`src/rtl/uart_pkg.sv`:
```
// Shared UART definitions: echo scheduler FSM states, special
// characters, and the default baud/depth constants of the UART blocks.
package uart_pkg;

    typedef enum logic [2:0] {
        IDLE,
        FETCH,
        WAIT_BUSY,
        WAIT_DONE,
        INSERT_LF
    } sched_state_t;

    localparam logic [7:0] CHAR_CR = 8'h0D;
    localparam logic [7:0] CHAR_LF = 8'h0A;

    localparam int CLK_HZ       = 12_000_000;
    localparam int BAUD         = 115_200;
    localparam int CLKS_PER_BIT = CLK_HZ / BAUD;
    localparam int BUF_ADDR_W   = 9;

endpackage

```
`src/rtl/uart_echo_sched_ring_ptrs.sv`:
```
// Ring-buffer pointers with registered full/empty and sticky overflow.
// Ports: clk, rst_n (async low), wr_req, rd_inc in; wr_ok, wr_addr,
// rd_addr, full, empty, overflow out.
module ring_ptrs #(
    parameter int ADDR_W = 9
) (
    input  logic              clk,
    input  logic              rst_n,
    input  logic              wr_req,
    input  logic              rd_inc,
    output logic              wr_ok,
    output logic [ADDR_W-1:0] wr_addr,
    output logic [ADDR_W-1:0] rd_addr,
    output logic              full,
    output logic              empty,
    output logic              overflow
);

    logic [ADDR_W:0] wr_ptr;
    logic [ADDR_W:0] rd_ptr;
    logic            full_now;

    // Exact occupancy test on the live pointers so that back-to-back
    // writes can never overrun, even though the flag outputs lag.
    assign full_now = (wr_ptr[ADDR_W] != rd_ptr[ADDR_W]) &&
                      (wr_ptr[ADDR_W-1:0] == rd_ptr[ADDR_W-1:0]);
    assign wr_ok    = wr_req && !full_now;
    assign wr_addr  = wr_ptr[ADDR_W-1:0];
    assign rd_addr  = rd_ptr[ADDR_W-1:0];

    always_ff @(posedge clk or negedge rst_n) begin
        if (!rst_n) begin
            wr_ptr   <= '0;
            rd_ptr   <= '0;
            full     <= 1'b0;
            empty    <= 1'b1;
            overflow <= 1'b0;
        end else begin
            if (wr_ok)
                wr_ptr <= wr_ptr + 1'b1;
            if (rd_inc)
                rd_ptr <= rd_ptr + 1'b1;
            full     <= full_now;
            empty    <= (wr_ptr == rd_ptr);
            overflow <= overflow | (wr_req & full_now);
        end
    end

endmodule

```
`src/rtl/uart_echo_sched.sv`:
```
// Echo scheduler: buffers received bytes in a shared RAM and feeds them
// one at a time to the transmitter.
// Ports: ICE_CLK, RST_N (async low), rx_dv/rx_byte from the receiver,
// tx_done from the transmitter, ram_dout from the RAM; RAM write/read
// address, ram_din, ram_write_en, tx_dv/tx_byte, full, empty, overflow.
// Build option: CRLF_EXPAND_EN appends 0x0A after every echoed 0x0D.
module uart_echo_sched
    import uart_pkg::*;
#(
    parameter int ADDR_W  = 9,
    parameter int RAM_LAT = 1
) (
    input  logic              ICE_CLK,
    input  logic              RST_N,
    input  logic              rx_dv,
    input  logic [7:0]        rx_byte,
    input  logic              tx_done,
    input  logic [7:0]        ram_dout,
    output logic [ADDR_W-1:0] ram_write_addr,
    output logic [7:0]        ram_din,
    output logic              ram_write_en,
    output logic [ADDR_W-1:0] ram_read_addr,
    output logic              tx_dv,
    output logic [7:0]        tx_byte,
    output logic              full,
    output logic              empty,
    output logic              overflow
);

    localparam logic [1:0] LAT_M1 = 2'(RAM_LAT - 1);

    sched_state_t      state;
    sched_state_t      state_n;
    logic [1:0]        cnt;
    logic              load_byte;
    logic              rd_inc;
    logic              wr_ok;
    logic [ADDR_W-1:0] wr_addr;
`ifdef CRLF_EXPAND_EN
    logic              load_lf;
`endif

    ring_ptrs #(
        .ADDR_W (ADDR_W)
    ) u_ptrs (
        .clk      (ICE_CLK),
        .rst_n    (RST_N),
        .wr_req   (rx_dv),
        .rd_inc   (rd_inc),
        .wr_ok    (wr_ok),
        .wr_addr  (wr_addr),
        .rd_addr  (ram_read_addr),
        .full     (full),
        .empty    (empty),
        .overflow (overflow)
    );

    always_ff @(posedge ICE_CLK or negedge RST_N) begin
        if (!RST_N) begin
            ram_write_en   <= 1'b0;
            ram_write_addr <= '0;
            ram_din        <= 8'h00;
        end else begin
            ram_write_en <= wr_ok;
            if (wr_ok) begin
                ram_write_addr <= wr_addr;
                ram_din        <= rx_byte;
            end
        end
    end

    always_comb begin
        state_n   = state;
        load_byte = 1'b0;
        rd_inc    = 1'b0;
`ifdef CRLF_EXPAND_EN
        load_lf   = 1'b0;
`endif
        unique case (state)
            IDLE: begin
                if (!empty && tx_done)
                    state_n = FETCH;
            end
            FETCH: begin
                // The read address has been stable since IDLE, so the
                // data is valid once RAM_LAT cycles have elapsed.
                if (cnt == LAT_M1) begin
                    load_byte = 1'b1;
                    rd_inc    = 1'b1;
                    state_n   = WAIT_BUSY;
                end
            end
            WAIT_BUSY: begin
                if (!tx_done)
                    state_n = WAIT_DONE;
            end
            WAIT_DONE: begin
                if (tx_done) begin
`ifdef CRLF_EXPAND_EN
                    // tx_byte still holds the byte just sent; LF itself
                    // never triggers another insertion.
                    if (tx_byte == CHAR_CR)
                        state_n = INSERT_LF;
                    else
                        state_n = IDLE;
`else
                    state_n = IDLE;
`endif
                end
            end
`ifdef CRLF_EXPAND_EN
            INSERT_LF: begin
                load_lf = 1'b1;
                state_n = WAIT_BUSY;
            end
`endif
            default: state_n = IDLE;
        endcase
    end

    always_ff @(posedge ICE_CLK or negedge RST_N) begin
        if (!RST_N) begin
            state   <= IDLE;
            cnt     <= 2'd0;
            tx_dv   <= 1'b0;
            tx_byte <= 8'h00;
        end else begin
            state <= state_n;
            if (state == FETCH)
                cnt <= cnt + 2'd1;
            else
                cnt <= 2'd0;
`ifdef CRLF_EXPAND_EN
            tx_dv <= load_byte | load_lf;
            if (load_byte)
                tx_byte <= ram_dout;
            else if (load_lf)
                tx_byte <= CHAR_LF;
`else
            tx_dv <= load_byte;
            if (load_byte)
                tx_byte <= ram_dout;
`endif
        end
    end

endmodule

```
`config.mk`:
```
export PLATFORM = ihp-sg13g2
export DESIGN_NAME = uart_echo_sched
export DESIGN_NICKNAME = d
export VERILOG_FILES = /design/src/rtl/uart_pkg.sv /design/src/rtl/uart_echo_sched_ring_ptrs.sv /design/src/rtl/uart_echo_sched.sv
export SDC_FILE = /design/constraint.sdc
export NUM_CORES = 1
export LEC_CHECK = 0
export BUFFER_PORTS_ARGS = -buffer_cell sg13g2_buf_2
export CORE_AREA = 18 18 92 131
export CTS_CLUSTER_SIZE = 8
export DETAILED_ROUTE_END_ITERATION = 7
export DIE_AREA = 0 0 110 149
export PLACE_DENSITY_LB_ADDON = 0.12
export REMOVE_ABC_BUFFERS = 1
export SYNTH_ARGS = -nofsm -noshare
export SYNTH_HDL_FRONTEND = slang
export SYNTH_SLANG_ARGS = --single-unit
```
`constraint.sdc`:
```
create_clock -name ICE_CLK -period 1.7 [get_ports ICE_CLK]
set_input_delay 0.255 -clock ICE_CLK [delete_from_list [all_inputs] [get_ports ICE_CLK]]
set_output_delay 0.255 -clock ICE_CLK [all_outputs]
set_load 0.01 [all_outputs]
```
==> impl_metrics.toml <==
[die]
ios = 59
rows = 29
initial_utilization = 0.521
num_tap_cells = 0
die_x_um = 110
die_area_sq_mm = 0.0164
coreArea_sq_mm = 0.00805
die_y_um = 149

[timing]
fin_setup_tns_ns = 0
finalCritPeriodShare = 0.862
drv_slew = 0
hold_viol_final = 0
final-setup-viol-count = 0
tightest_slew_ns = 0.273
drv_fanout = 0
relSlewSlack = 0.891
hold_ws_ns = 0.173
fmax_ghz = 0.683
skew_ns = 0.00735
rsz0062_at_grt = "no"
min_period_ns = 1.46

[clocking]
cts_buffers = 9
cts_tree = "done"
htreeDepth = 3
cts_buffer_depth = 2
cts_setup_buffers = 0
clk_pin_slew_ns = 0.05
clock_sinks = 54
hold_buffers = 0
cts_resized = 0
clkLatencyLatePin_ns = 0.23
cts_root_buffer = "buf_4"

[logic_synthesis]
yosys.area.top_type = "dfrbpq_1"
avgSynthCellArea_sq_um = 24.2
synth_top_area_frac = 0.631
ys.flop_type = "dfrbpq_1"
synth_seq_cells = 54
ys_warn_count = 1
yosysSeqAreaShare = 0.631
synthTopCellsByArea = "dfrbpq_1 63%, mux2_1 11%, xnor2_1 8.3%, xor2_1 2.4%, buf_1 1.7%"
syn_inst = 173
synth.distinct_cells = 28
synthesis.area_sq_mm = 0.00419

[grt]
grt_max_degree = 9
use_metal2 = 0.174
first_global_vias = 1541
grt_pass1_wl_um = 10700
grt_util_all_layers = 0.0610
use_metal3 = 0.0837
antenna_found_initial = 0
use_metal4 = 0
overflow = 0
grt.busiest_layer = "Metal2"

[cells_and_area]
fin_cells = 242
n_antenna_cell = 0
seq_area_sq_mm = 0.00265
finalNetCount = 262
area_growth_pct = 14.5
mostFrequentLayoutCells = "60 x buf_2, 54 x dfrbpq_1, 25 x mux2_1"
fillers = 428
drive_gt1_frac = 0.293
mostFrequentLayoutCell = "buf_2"
multi_input_area_sq_mm = 0.00137

[setup_path]
crit_path_max_fanout = 8
crit_buf_inv = 1
crit_type = "flop to flop"
end_kind = "flop"
crit_slowest_cell = "dfrbpq_1"
cp_common_cell = "or4_1"
startpoint_type = "flop"
path_cells = "xor2_1 -> or4_1 -> or4_1 -> nand2_2 -> buf_1 -> mux2_1"
arrival_ns = 1.58
required_ns = 1.82
slowest_delay_ns = 0.24
path_delay_family = "simple AND/OR/NAND/NOR gates"

[placed_design]
dp_cells = 231
place_congestion = 0.509
hpwl_um = 5420
io_buffer_count = 58

[route]
drc_errors = 0
vias = 1443
drtIter0Drc = 68
firstDrtPassIters = 4
wl_um = 6700
detail_route.vias_per_cell = 5.96
antenna_left = 0
routedWlPerCell_um = 27.7

[run]
cap_violations = 0

[power]
peakVddDrop_uv = 4490
power.density_mw_per_mm2 = 771
leakage_nw = 228

[outcome]
status = "completed"

[hold_path]
hold_path_class = "primary input to flop"
[cells by family (layout without fill, tap and decap cells)]
family,after synthesis,in the layout,synth area share
buf+inv,16,85,0.0420
xor+xnor,31,31,0.107
simple gates,43,43,0.0996
mux,25,25,0.108
compound gates,4,4,0.0117
flops,54,54,0.631
[worst reg2reg max path, delay by kind of cell, from the launching register on]
kind	cells	stage delay (ns)
buffers and inverters	1	0.22
AND/OR/NAND/NOR	3	0.55
flip-flops	1	0.24
multiplexers	1	0.21
XOR/XNOR	1	0.13
[synthesized netlist by cell type (all sizes together), types with 2 or more instances]
library cell,instances
dfrbpq,54
mux2,25
xnor2,24
buf,14
nand2,10
nand3,7
xor2,7
and2,4
nand4,4
nor2,4
or4,3
a21o,2
and4,2
inv,2
nand2b,2
nor3,2
or2,2
[power by group]
part | total, mW | switching (mW) | internal (mW)
logic | 0.801 | 0.339 | 0.462
registers | 2.44 | 0.211 | 2.23
clock network | 0.458 | 0.259 | 0.199
[metal layers]
metal | routed length [um] | vias to the layer above | share of wire
Metal4 | 55 | 0 | 0.0082
Metal3 | 2800 | 13 | 0.42
Metal1 | - | 765 | -
Metal2 | 3850 | 665 | 0.57
Metal5 | 0 | - | 0
[worst paths after layout]
| check | startpoint | end | slack, ns | cells past startpoint |
|---|---|---|---|---|
| max | u_ptrs.rd_ptr[6]$_DFFE_PN0P_ | ram_din[1]$_DFFE_PN0P_ | 0.24 | 6 |
| min | tx_done | state[0]$_DFFE_PN0P_ | 0.17 | 2 |
| max reg2reg | u_ptrs.rd_ptr[6]$_DFFE_PN0P_ | ram_din[1]$_DFFE_PN0P_ | 0.24 | 6 |
| min reg2reg | u_ptrs.overflow$_DFF_PN0_ | u_ptrs.overflow$_DFF_PN0_ | 0.29 | 1 |
| max in group asynchronous | RST_N | state[0]$_DFFE_PN0P_ | 0.93 | 3 |
| min in group asynchronous | RST_N | u_ptrs.wr_ptr[8]$_DFFE_PN0P_ | 0.26 | 1 |
[registers in the layout, summed over array words and instances (netlist names)]
| signal | flops |
|---|---|
| u_ptrs.wr_ptr | 10 |
| tx_byte | 8 |
| u_ptrs.rd_ptr | 10 |
| ram_din | 8 |
| ram_write_addr | 9 |
| u_ptrs.full | 1 |
| ram_write_en | 1 |
| tx_dv | 1 |
| cnt | 2 |
| u_ptrs.empty | 1 |
| u_ptrs.overflow | 1 |
| state | 2 |
[metrics by stage]
stage               power, mW  instance area, sq um   util  worst slack (ns)
finish                   3.70                  4800  0.596             0.235
CTS                      3.74                  4800  0.596             0.236
global route             3.88                  4800  0.596             0.104
global placement         3.25                  4660  0.579             0.331
floorplan                2.91                  4030      -             0.356
detailed placement       3.29                  4660  0.579             0.242
[cell type report]
| type | count | share of cell area |
|---|---|---|
| clock buffers | 9 | 0.0272 |
| flip-flops and latches | 54 | 0.551 |
| repair buffers | 72 | 0.132 |
| clock inverters | 2 | 0.00227 |
| multi-input cells | 103 | 0.285 |
| inverters | 2 | 0.00227 |
(Power assumes the default switching activity.)
